--- config.mk ---
export PLATFORM = asap7
export DESIGN_NAME = result_bcd
export DESIGN_NICKNAME = d
export VERILOG_FILES = /design/src/rtl/result_bcd.sv
export SDC_FILE = /design/constraint.sdc
export NUM_CORES = 1
export LEC_CHECK = 0
export BUFFER_PORTS_ARGS = -buffer_cell BUFx3_ASAP7_75t_R
export CORE_MARGIN = 2
export CORE_UTILIZATION = 25
export CORNER = BC
export CTS_CLUSTER_SIZE = 24
export DETAILED_ROUTE_END_ITERATION = 6
export GPL_TIMING_DRIVEN = 0
export PLACE_DENSITY = 0.52
export SETUP_SLACK_MARGIN = 2.0
export SYNTH_ARGS = -nofsm -noshare
export SYNTH_HDL_FRONTEND = slang
export SYNTH_SLANG_ARGS = --single-unit
--- constraint.sdc ---
# times in ps, capacitances in fF
create_clock -name clk -period 190 [get_ports clk]
set_input_delay 0 -clock clk [delete_from_list [all_inputs] [get_ports clk]]
set_output_delay 0 -clock clk [all_outputs]
set_load 0.5 [all_outputs]
--- src/rtl/result_bcd.sv ---
`default_nettype none
// ============================================================================
//  Module      : result_bcd
//  Description : Sequential binary-to-BCD converter for the calculator
//                datapath. Converts the magnitude of an 18-bit sign-magnitude
//                product to packed BCD with shift-and-add-3, one bit per
//                clock, and derives a sign flag and a leading-zero blanking
//                mask for the 7-segment display driver.
//  Revision    : 1.0 - initial release
// ============================================================================
module result_bcd #(
    parameter int MAG_W  = 17,
    parameter int DIGITS = 6
) (
    input  logic                  clk,
    input  logic                  rst,
    input  logic                  start,
    input  logic [MAG_W:0]        result,
    output logic                  busy,
    output logic                  done,
    output logic                  neg,
    output logic [4*DIGITS-1:0]   bcd,
    output logic [DIGITS-1:0]     blank
);

    localparam int c_CNT_W  = $clog2(MAG_W + 1);
    localparam int c_BCD_W  = 4 * DIGITS;
    localparam int c_FULL_W = c_BCD_W + MAG_W;

    // Units digit is never blanked so a zero result still shows "0".
    localparam logic [DIGITS-1:0] c_BLANK_RST = {{(DIGITS-1){1'b1}}, 1'b0};

    typedef enum logic [1:0] {
        S_IDLE   = 2'd0,
        S_SHIFT  = 2'd1,
        S_FINISH = 2'd2
    } state_t;

    state_t                 r_state;
    logic [MAG_W-1:0]       r_bin;
    logic [c_BCD_W-1:0]     r_acc;
    logic [c_CNT_W-1:0]     r_cnt;
    logic                   r_sign;
    logic                   r_nonZero;

    logic [c_BCD_W-1:0]     w_adj;
    logic [c_FULL_W-1:0]    w_shifted;
    logic [DIGITS-1:0]      w_blank;

    // Per-digit add-3 correction applied before each shift.
    generate
        for (genvar i = 0; i < DIGITS; i++) begin : g_digit
            assign w_adj[4*i +: 4] = (r_acc[4*i +: 4] >= 4'd5) ? (r_acc[4*i +: 4] + 4'd3)
                                                              : r_acc[4*i +: 4];
        end
    endgenerate

    // The combined accumulator/binary register shifted left by one bit.
    assign w_shifted = {w_adj, r_bin} << 1;

    // Digit i is blank when it and every more significant digit are zero.
    assign w_blank[0] = 1'b0;
    generate
        for (genvar i = 1; i < DIGITS; i++) begin : g_blank
            assign w_blank[i] = (r_acc[c_BCD_W-1:4*i] == '0);
        end
    endgenerate

    // Conversion FSM with registered status and result outputs.
    always_ff @(posedge clk) begin
        if (rst) begin
            r_state   <= S_IDLE;
            r_bin     <= '0;
            r_acc     <= '0;
            r_cnt     <= '0;
            r_sign    <= 1'b0;
            r_nonZero <= 1'b0;
            busy      <= 1'b0;
            done      <= 1'b0;
            neg       <= 1'b0;
            bcd       <= '0;
            blank     <= c_BLANK_RST;
        end else begin
            done <= 1'b0;
            case (r_state)
                S_IDLE: begin
                    if (start) begin
                        r_bin     <= result[MAG_W-1:0];
                        r_sign    <= result[MAG_W];
                        r_nonZero <= (result[MAG_W-1:0] != '0);
                        r_acc     <= '0;
                        r_cnt     <= c_CNT_W'(MAG_W);
                        busy      <= 1'b1;
                        r_state   <= S_SHIFT;
                    end
                end
                S_SHIFT: begin
                    r_acc <= w_shifted[c_FULL_W-1:MAG_W];
                    r_bin <= w_shifted[MAG_W-1:0];
                    r_cnt <= r_cnt - c_CNT_W'(1);
                    if (r_cnt == c_CNT_W'(1)) begin
                        r_state <= S_FINISH;
                    end
                end
                S_FINISH: begin
                    bcd     <= r_acc;
                    neg     <= r_sign & r_nonZero;
                    blank   <= w_blank;
                    busy    <= 1'b0;
                    done    <= 1'b1;
                    r_state <= S_IDLE;
                end
                default: begin
                    busy    <= 1'b0;
                    r_state <= S_IDLE;
                end
            endcase
        end
    end

endmodule
`default_nettype wire

==> results.json, run 1 <==
{
  "outcome": "completed",
  "rows": 54,
  "synth_area_leader_cell": "DFFHQNx1",
  "finalSetupViolCount": 0,
  "buffer_ports.inserted": 52,
  "crit_slowest_cell": "DFFHQNx1",
  "hold_viol_final": 0,
  "drive_gt1_share_pct": 41.67,
  "slew-limit-headroom_pct": 82.21,
  "dp_hpwl_um": 991.6,
  "worstPathCellList": "BUFx3 -> BUFx2 -> OA21x2 -> BUFx2 -> AOI21x1 -> OAI22x1 -> BUFx2",
  "synth_cells": 431,
  "synthArstFlopShare_pct": 0,
  "nNetsFinal": 580,
  "hold-worst-slack_ps": 2.743,
  "yosysSeqAreaShare_pct": 43.19,
  "syn_nets": 452,
  "p_seq_share_pct": 48.7,
  "syn_area_um2": 55.36,
  "peakVddDrop_mv": 4.442,
  "synth_cell_types": 35,
  "cts_max_level": 3,
  "critPathArrivalTime_ps": 220,
  "clk_pin_slew_ps": 19,
  "fin_crit_sh_pct": 94.18,
  "slew_violations": 0,
  "max_freq_ghz": 5.588,
  "fin_area_um2": 69.90,
  "finClkSkew_ps": 3.104,
  "ant_nets": 0,
  "maxCapViolCount": 0,
  "place.gp.congestion": 0.5391,
  "grt_max_degree": 14,
  "cts_root_buffer": "BUFx4",
  "p_sw_mw": 0.3701,
  "worstSkewPairLatency_ps": 48,
  "drt_wl_total_um": 1362,
  "fin_cells": 672,
  "setup-tns-final_ps": 0,
  "yosysWarnings": 1,
  "drtIter0Drc": 137,
  "startpoint_type": "flop",
  "cts_tree": "done",
  "synth_area_per_cell_um2": 0.1284,
  "grt_pass1_wl_um": 2115,
  "grtUsageTotal_pct": 4.602,
  "r2r-start": "r_state[0]",
  "worst_r2r_endpoint": "r_bin[1]",
  "synthTopCellsByCount": "87 x INVx1, 82 x DFFHQNx1, 43 x AO21x1",
  "ys_ff_latch": 82,
  "regToRegSetupSlack_ps": 11,
  "coreArea_um2": 215.7,
  "die-width_um": 18.88,
  "start_util_pct": 25.66,
  "pre_cts_ws_ps": 6.324,
  "grt.overflow.total": 0,
  "cpMostUsedCell": "BUFx2",
  "viasPerCell": 6.597,
  "die_area_um2": 356.5,
  "tightest_slew_ps": 56.91,
  "cts_sinks": 82,
  "cts_setup_buffers": 0,
  "p_leak_nw": 45.35,
  "holdCritPathClass": "primary input to flop",
  "reg2regPathDepth": 7,
  "via_count": 4433,
  "startpoint": "r_state[0]",
  "synth_top_area_share_pct": 43.19,
  "wl_per_cell_um": 2.027,
  "placed_area_um2": 63.06,
  "first_pass_iters": 4,
  "ios": 54,
  "final.fill_count": 1034,
  "crit_required_ps": 231,
  "drc_errors": 0,
  "pwr-share-comb_pct": 16.9,
  "synth_top_flop_cell": "DFFHQNx1",
  "min_period_ps": 178.9,
  "worst_slack_ps": 11.06,
  "dp.cells": 591,
  "endpoint_kind": "flop",
  "synth_area_leaders": "DFFHQNx1 43%, OA211x2 7.0%, INVx1 6.9%, AO21x1 6.8%, AO32x1 6.1%",
  "grt_pass1_vias": 4176,
  "p_clk_share_pct": 34.3,
  "clockBufferDepth": 2,
  "yosysMostFrequentCell": "INVx1",
  "rsz0062_at_grt": "false",
  "cts_buffers": 9,
  "p_sw_share_pct": 25.60,
  "area_growth_pct": 26.26,
  "antenna_cells": 0,
  "internal_power_mw": 1.075,
  "p_per_area_mw_per_mm2": 20680,
  "worstSetupPathType": "flop to flop",
  "die_h_um": 18.88,
  "cp_max_fo": 10,
  "slowest_delay_ps": 46,
  "critPathCapture": "r_bin[1]"
}
-- critical path: cells and delay by family (launching register included) --
family                 cells  cell delay (ps)
buffers and inverters      4               82
flip-flops                 1               46
AO/OA/AOI/OAI              3               41
-- registers in the layout, indices dropped and copies added, names as in the netlist --
| signal | flops |
|---|---|
| r_nonZero | 1 |
| neg | 1 |
| busy | 1 |
| r_bin | 17 |
| r_sign | 1 |
| r_cnt | 5 |
| blank | 5 |
| done | 1 |
| r_state | 2 |
| r_acc | 24 |
| bcd | 24 |
-- timing repair --
item | CTS | global route
hold buffers | 65 | 0
hold endpoints to repair | 33 | 0
resized for setup | 0 | 1
setup endpoints to repair | 0 | 7
-- worst min path at each step --
| stage | depth (start not counted) | slack (ps) | startpoint | to |
|---|---|---|---|---|
| after global routing | 4 | 0.7 | result[12] | r_nonZero |
| after global placement | 2 | 23 | result[17] | r_sign |
| final | 4 | 3 | result[3] | r_nonZero |
| after detailed placement | 2 | 23 | result[17] | r_sign |
| after floorplan | 1 | 11 | result[17] | r_sign |
| after CTS | 4 | 1 | result[12] | r_nonZero |
-- power groups by stage --
| stage | clock, mW | sequential, mW | combinational [mW] |
|---|---|---|---|
| after floorplan | 0 | 0.728 | 0.164 |
| after detailed placement | 0 | 0.729 | 0.213 |
| after global routing | 0.524 | 0.705 | 0.256 |
| after CTS | 0.505 | 0.704 | 0.246 |
| final | 0.496 | 0.704 | 0.245 |
| after global placement | 0 | 0.729 | 0.212 |
-- routing by layer --
layer  part of all wire, %  vias up  wire length (um)  track usage (%)
M1                       -     1766                 -                -
M2                      41     2391               558            9.776
M3                      48      220               660            9.116
M4                     5.1       56                70            1.264
M5                     5.4        0                73            2.287
M6                       0        0                 0                0
M7                       0        -                 0                0
-- cell usage in the layout, fill, tap and decap left out, types with 8 or more instances in the layout --
| cell | Yosys | layout |
|---|---|---|
| INVx1 | 87 | 87 |
| BUFx2 | 22 | 87 |
| DFFHQNx1 | 82 | 82 |
| BUFx3 | 4 | 56 |
| AO21x1 | 43 | 43 |
| OA211x2 | 33 | 33 |
| AO32x1 | 29 | 29 |
| OR3x1 | 22 | 22 |
| OA21x2 | 18 | 18 |
| OAI22x1 | 18 | 18 |
| NAND2x1 | 12 | 12 |
| BUFx4 | 0 | 9 |
| AND2x2 | 8 | 8 |
-- cells by family after synthesis --
logic type | Yosys count | share of synthesized area, %
AOI/OAI and AO/OA | 159 | 32.08
buffers and inverters | 119 | 11.98
DFF | 82 | 43.19
and+or+nand+nor | 65 | 11.22
xor gates and xnor gates | 5 | 1.449
other | 1 | 0.07901
-- layout make-up --
cell class | instances | area [um2] | share of cell area, %
plain buffers | 30 | 2.654 | 3.796
clock buffers | 14 | 1.939 | 2.774
clock inverters | 2 | 0.1458 | 0.2086
inverters | 89 | 3.980 | 5.695
multi-input cells | 229 | 24.79 | 35.46
flip-flops and latches | 82 | 23.91 | 34.21
well taps | 108 | 3.149 | 4.506
tie cells | 1 | 0.04374 | 0.06258
repair buffers | 117 | 9.287 | 13.29
-- per-stage QoR --
stage / power [mW] / util (%)
finish: 1.446 / 32.40
global route: 1.485 / 32.40
CTS: 1.455 / 32.39
detailed placement: 0.9426 / 29.23
global placement: 0.9412 / 29.23
floorplan: 0.8917 / -
(Power assumes the default switching activity.)
==> run 2: changes to the inputs <==
- CELL_PAD_IN_SITES_DETAIL_PLACEMENT: unset -> 1
- CELL_PAD_IN_SITES_GLOBAL_PLACEMENT: unset -> 1
- PLACE_DENSITY: 0.52 -> 0.6
==> results.json, run 2 (same netlist as run 1, synthesis figures left out) <==
{
  "outcome": "completed",
  "clk_pin_slew_ps": 21,
  "cts_buffers": 9,
  "slew-limit-headroom_pct": 82.28,
  "fin_area_um2": 70.12,
  "viasPerCell": 6.643,
  "critPathArrivalTime_ps": 221,
  "grt_pass1_wl_um": 2250,
  "max_freq_ghz": 5.562,
  "antenna_cells": 0,
  "peakVddDrop_mv": 3.868,
  "tightest_slew_ps": 56.70,
  "rows": 54,
  "drive_gt1_share_pct": 41.67,
  "dp_hpwl_um": 1013,
  "finalSetupViolCount": 0,
  "finClkSkew_ps": 3.138,
  "fin_crit_sh_pct": 94.64,
  "slowest_delay_ps": 46,
  "cts_sinks": 82,
  "first_pass_iters": 4,
  "place.gp.congestion": 0.5401,
  "top_layer": "M5",
  "drt_wl_total_um": 1434,
  "p_per_area_mw_per_mm2": 20740,
  "cp_top_family": "buffers and inverters",
  "placed_area_um2": 63.06,
  "dp.cells": 591,
  "endpoint_kind": "flop",
  "crit_slowest_cell": "DFFHQNx1",
  "cts_root_buffer": "BUFx4",
  "wl_per_cell_um": 2.134,
  "hold_viol_final": 0,
  "cp_max_fo": 10,
  "crit_required_ps": 231,
  "p_leak_nw": 45.38,
  "grt_pass1_vias": 4458,
  "grtUsageTotal_pct": 4.838,
  "wl_m3_um": 687,
  "drtIter0Drc": 112,
  "wl_m2_um": 598,
  "cts_setup_buffers": 0,
  "ios": 54,
  "grt.overflow.total": 0,
  "setup-tns-final_ps": 0,
  "grt_max_degree": 16,
  "crit_buf_inv": 3,
  "worstPathCellList": "INVx2 -> AND3x2 -> BUFx2 -> BUFx3 -> AO32x1",
  "fin_cells": 672,
  "worstSetupPathType": "flop to flop",
  "coreArea_um2": 215.7,
  "ant_nets": 0,
  "holdCritPathClass": "primary input to flop",
  "buffer_ports.inserted": 52,
  "drc_errors": 0,
  "via_count": 4464,
  "die-width_um": 18.88,
  "routed-wl-m4_um": 80,
  "worstSkewPairLatency_ps": 49,
  "min_period_ps": 179.8,
  "final_cell_mix": "87 x INVx1, 87 x BUFx2, 82 x DFFHQNx1, 56 x BUFx3, 43 x AO21x1",
  "cts_tree": "done",
  "startpoint_type": "flop",
  "clockBufferDepth": 2,
  "start_util_pct": 25.66,
  "utilization_pct": 32.50,
  "die_area_um2": 356.5,
  "rsz0062_at_grt": "false",
  "top_regs": "bcd x24, r_acc x24, r_bin x17",
  "die_h_um": 18.88,
  "slew_violations": 0,
  "area_growth_pct": 26.65,
  "nNetsFinal": 580,
  "cts_max_level": 3,
  "maxCapViolCount": 0
}
-- run 2: timing repair --
action	4_1_cts	5_1_grt
hold buffers	65	0
endpoints found under the setup margin	0	8
hold endpoints to repair	33	0
gates resized for setup	0	1
-- run 2: area by class of cell --
type | count | area (um2)
buffer | 30 | 2.654
tap | 108 | 3.149
inverter | 89 | 3.980
multi-input combinational | 229 | 24.79
clock inverter | 5 | 0.7144
timing repair buffer | 117 | 9.287
tie | 1 | 0.04374
sequential | 82 | 23.91
fill | 1245 | 145.6
clock buffer | 11 | 1.589
-- run 2: metal layers --
layer	vias up	global-route usage, %
M3	169	9.700
M2	2474	10.39
M1	1766	-
M6	0	0
M7	-	0
M5	0	2.098
M4	55	1.339
-- run 2: worst min-delay path: stages --
cell and delay [ps]:
BUFx2 10, BUFx3 12, OR4x1 11, OA211x2 18
-- run 2: metrics by stage --
| step | hold slack [ps] | setup WS (ps) | total power [mW] |
|---|---|---|---|
| final | 2.920 | 10.19 | 1.454 |
| after global routing | 0.7900 | 5.552 | 1.494 |
| after CTS | 0.4207 | 5.797 | 1.462 |
| after detailed placement | 22.88 | 3.295 | 0.9437 |
| after global placement | 22.80 | 4.125 | 0.9424 |
| after floorplan | 11.08 | 29.09 | 0.8917 |
-- run 2: path summary, 6_finish.rpt --
check / startpoint / endpoint / slack, ps / depth (start not counted)
hold reg to reg: r_bin[16] / r_acc[0] / 35 / 1
hold / removal: result[0] / r_nonZero / 3 / 4
setup reg to reg: r_state[0] / r_acc[19] / 10 / 5
setup / recovery: r_state[0] / r_acc[19] / 10 / 5
-- run 2: report_power, final --
| group | switching [mW] | total, mW | internal (mW) |
|---|---|---|---|
| clock network | 0.264 | 0.504 | 0.240 |
| logic | 0.119 | 0.247 | 0.127 |
| registers | 0.0179 | 0.703 | 0.685 |
| total | 0.401 | 1.45 | 1.05 |
==> run 3: changes to the inputs <==
- clock period: 190 -> 220 ps (I/O delays scaled with it)
==> results.json, run 3 (same netlist as run 1, synthesis figures left out) <==
{
  "outcome": "completed",
  "holdPathStages": 4,
  "finalSetupViolCount": 0,
  "clockBufferDepth": 2,
  "cts_sinks": 82,
  "min_to": "r_nonZero",
  "place.gp.congestion": 0.5401,
  "maxCapViolCount": 0,
  "die_area_um2": 356.5,
  "fin_crit_sh_pct": 84.62,
  "reg2regPathDepth": 5,
  "area_growth_pct": 26.63,
  "hold-worst-slack_ps": 2.922,
  "routed-wl-m4_um": 80,
  "wl_per_cell_um": 2.134,
  "coreArea_um2": 215.7,
  "worst_r2r_endpoint": "r_acc[19]",
  "final.fill_count": 1246,
  "first_pass_iters": 4,
  "grt_pass1_wl_um": 2250,
  "slowest_delay_ps": 46,
  "postCtsResizedCells": 0,
  "holdCritPathClass": "primary input to flop",
  "buffer_ports.inserted": 52,
  "r2r-start": "r_state[0]",
  "cts_tree": "done",
  "grt.overflow.total": 0,
  "grt_pass1_vias": 4458,
  "min-delay-start": "result[0]",
  "worstSetupPathType": "flop to flop",
  "clk_pin_slew_ps": 21,
  "top_layer": "M5",
  "cts_buffers": 9,
  "top_regs": "bcd x24, r_acc x24, r_bin x17",
  "ios": 54,
  "die-width_um": 18.88,
  "dp.cells": 591,
  "worstPathCellList": "INVx2 -> AND3x1 -> BUFx2 -> BUFx3 -> AO32x1",
  "regToRegSetupSlack_ps": 34,
  "drive_gt1_share_pct": 41.49,
  "crit_slowest_cell": "DFFHQNx1",
  "hold_viol_final": 0,
  "setup-tns-final_ps": 0,
  "endpoint_kind": "flop",
  "grt_max_degree": 16,
  "via_count": 4464,
  "p_per_area_mw_per_mm2": 17910,
  "wl_m2_um": 598,
  "fin_cells": 672,
  "cts_max_level": 3,
  "finalPower_mw": 1.256,
  "dp_hpwl_um": 1013,
  "grtUsageTotal_pct": 4.838,
  "nNetsFinal": 580,
  "drt_wl_total_um": 1434,
  "slew-limit-headroom_pct": 82.28,
  "drc_errors": 0,
  "tightest_slew_ps": 56.70,
  "critPathArrivalTime_ps": 227,
  "worstSkewPairLatency_ps": 49,
  "pre_cts_ws_ps": 33.30,
  "cp_max_fo": 10,
  "viasPerCell": 6.643,
  "max_freq_ghz": 5.371,
  "worst_slack_ps": 33.83,
  "peakVddDrop_mv": 3.341,
  "final_cell_mix": "87 x INVx1, 87 x BUFx2, 82 x DFFHQNx1, 56 x BUFx3, 43 x AO21x1",
  "finClkSkew_ps": 3.138,
  "rsz0062_at_grt": "false",
  "die_h_um": 18.88,
  "wl_m3_um": 687,
  "p_leak_nw": 45.36,
  "startpoint_type": "flop",
  "ant_nets": 0,
  "cts_root_buffer": "BUFx4",
  "antenna_cells": 0,
  "min_period_ps": 186.2,
  "rows": 54,
  "drtIter0Drc": 112,
  "start_util_pct": 25.66,
  "slew_violations": 0,
  "crit_required_ps": 261
}
==> run 3: changes by cell type in the layout (fill, tap and decap cells not counted) <==
cell and delta:
AND3x1 +1, AND3x2 -1
==> run 3: how the worst max path moves through the flow <==
stage,from,end,slack [ps],cells past startpoint
2_1_floorplan,r_acc[20],blank[1],59,4
3_3_place_gp,r_state[0],r_acc[17],34,5
3_5_place_dp,r_state[0],r_acc[17],33,5
4_1_cts,r_state[0],r_acc[1],36,5
5_1_grt,r_state[0],r_acc[17],29,5
6_report,r_state[0],r_acc[19],34,5
==> run 3: worst max-delay path, delay by kind of cell, from the launching register on <==
family          cells  cell delay, ps
compound gates      1              21
buf+inv             3              72
flops               1              46
simple gates        1              36
==> run 3: metrics by stage <==
stage	cell area [um2]	utilization [%]
after floorplan	55.36	-
after global placement	63.06	29.23
after detailed placement	63.06	29.23
after CTS	70.10	32.50
after global routing	70.10	32.50
final	70.10	32.50
==> run 3: power breakdown <==
group          internal (mW)  switching (mW)  leakage, nW
clock network          0.207           0.228         1.76
registers              0.592          0.0154         13.2
logic                  0.110           0.103         30.4
total                  0.909           0.347         45.4
==> run 3: repair_timing <==
action,4_1_cts,5_1_grt
endpoints found under the hold margin,33,0
hold buffers,65,0
setup buffers,0,0
==> run 3: routing by layer <==
metal	global-route usage, %	up-vias
M1	-	1766
M2	10.39	2474
M3	9.700	169
M4	1.339	55
M5	2.098	0
M6	0	0
M7	0	-
==> run 3: final cells by class <==
class	count	area (um2)	area share (%)
Sequential cell	82	23.91	34.11
Tap cell	108	3.149	4.493
Buffer	30	2.654	3.785
Timing Repair Buffer	117	9.287	13.25
Clock buffer	11	1.589	2.267
Multi-Input combinational cell	229	24.77	35.34
Clock inverter	5	0.7144	1.019
Inverter	89	3.980	5.678
Tie cell	1	0.04374	0.06240
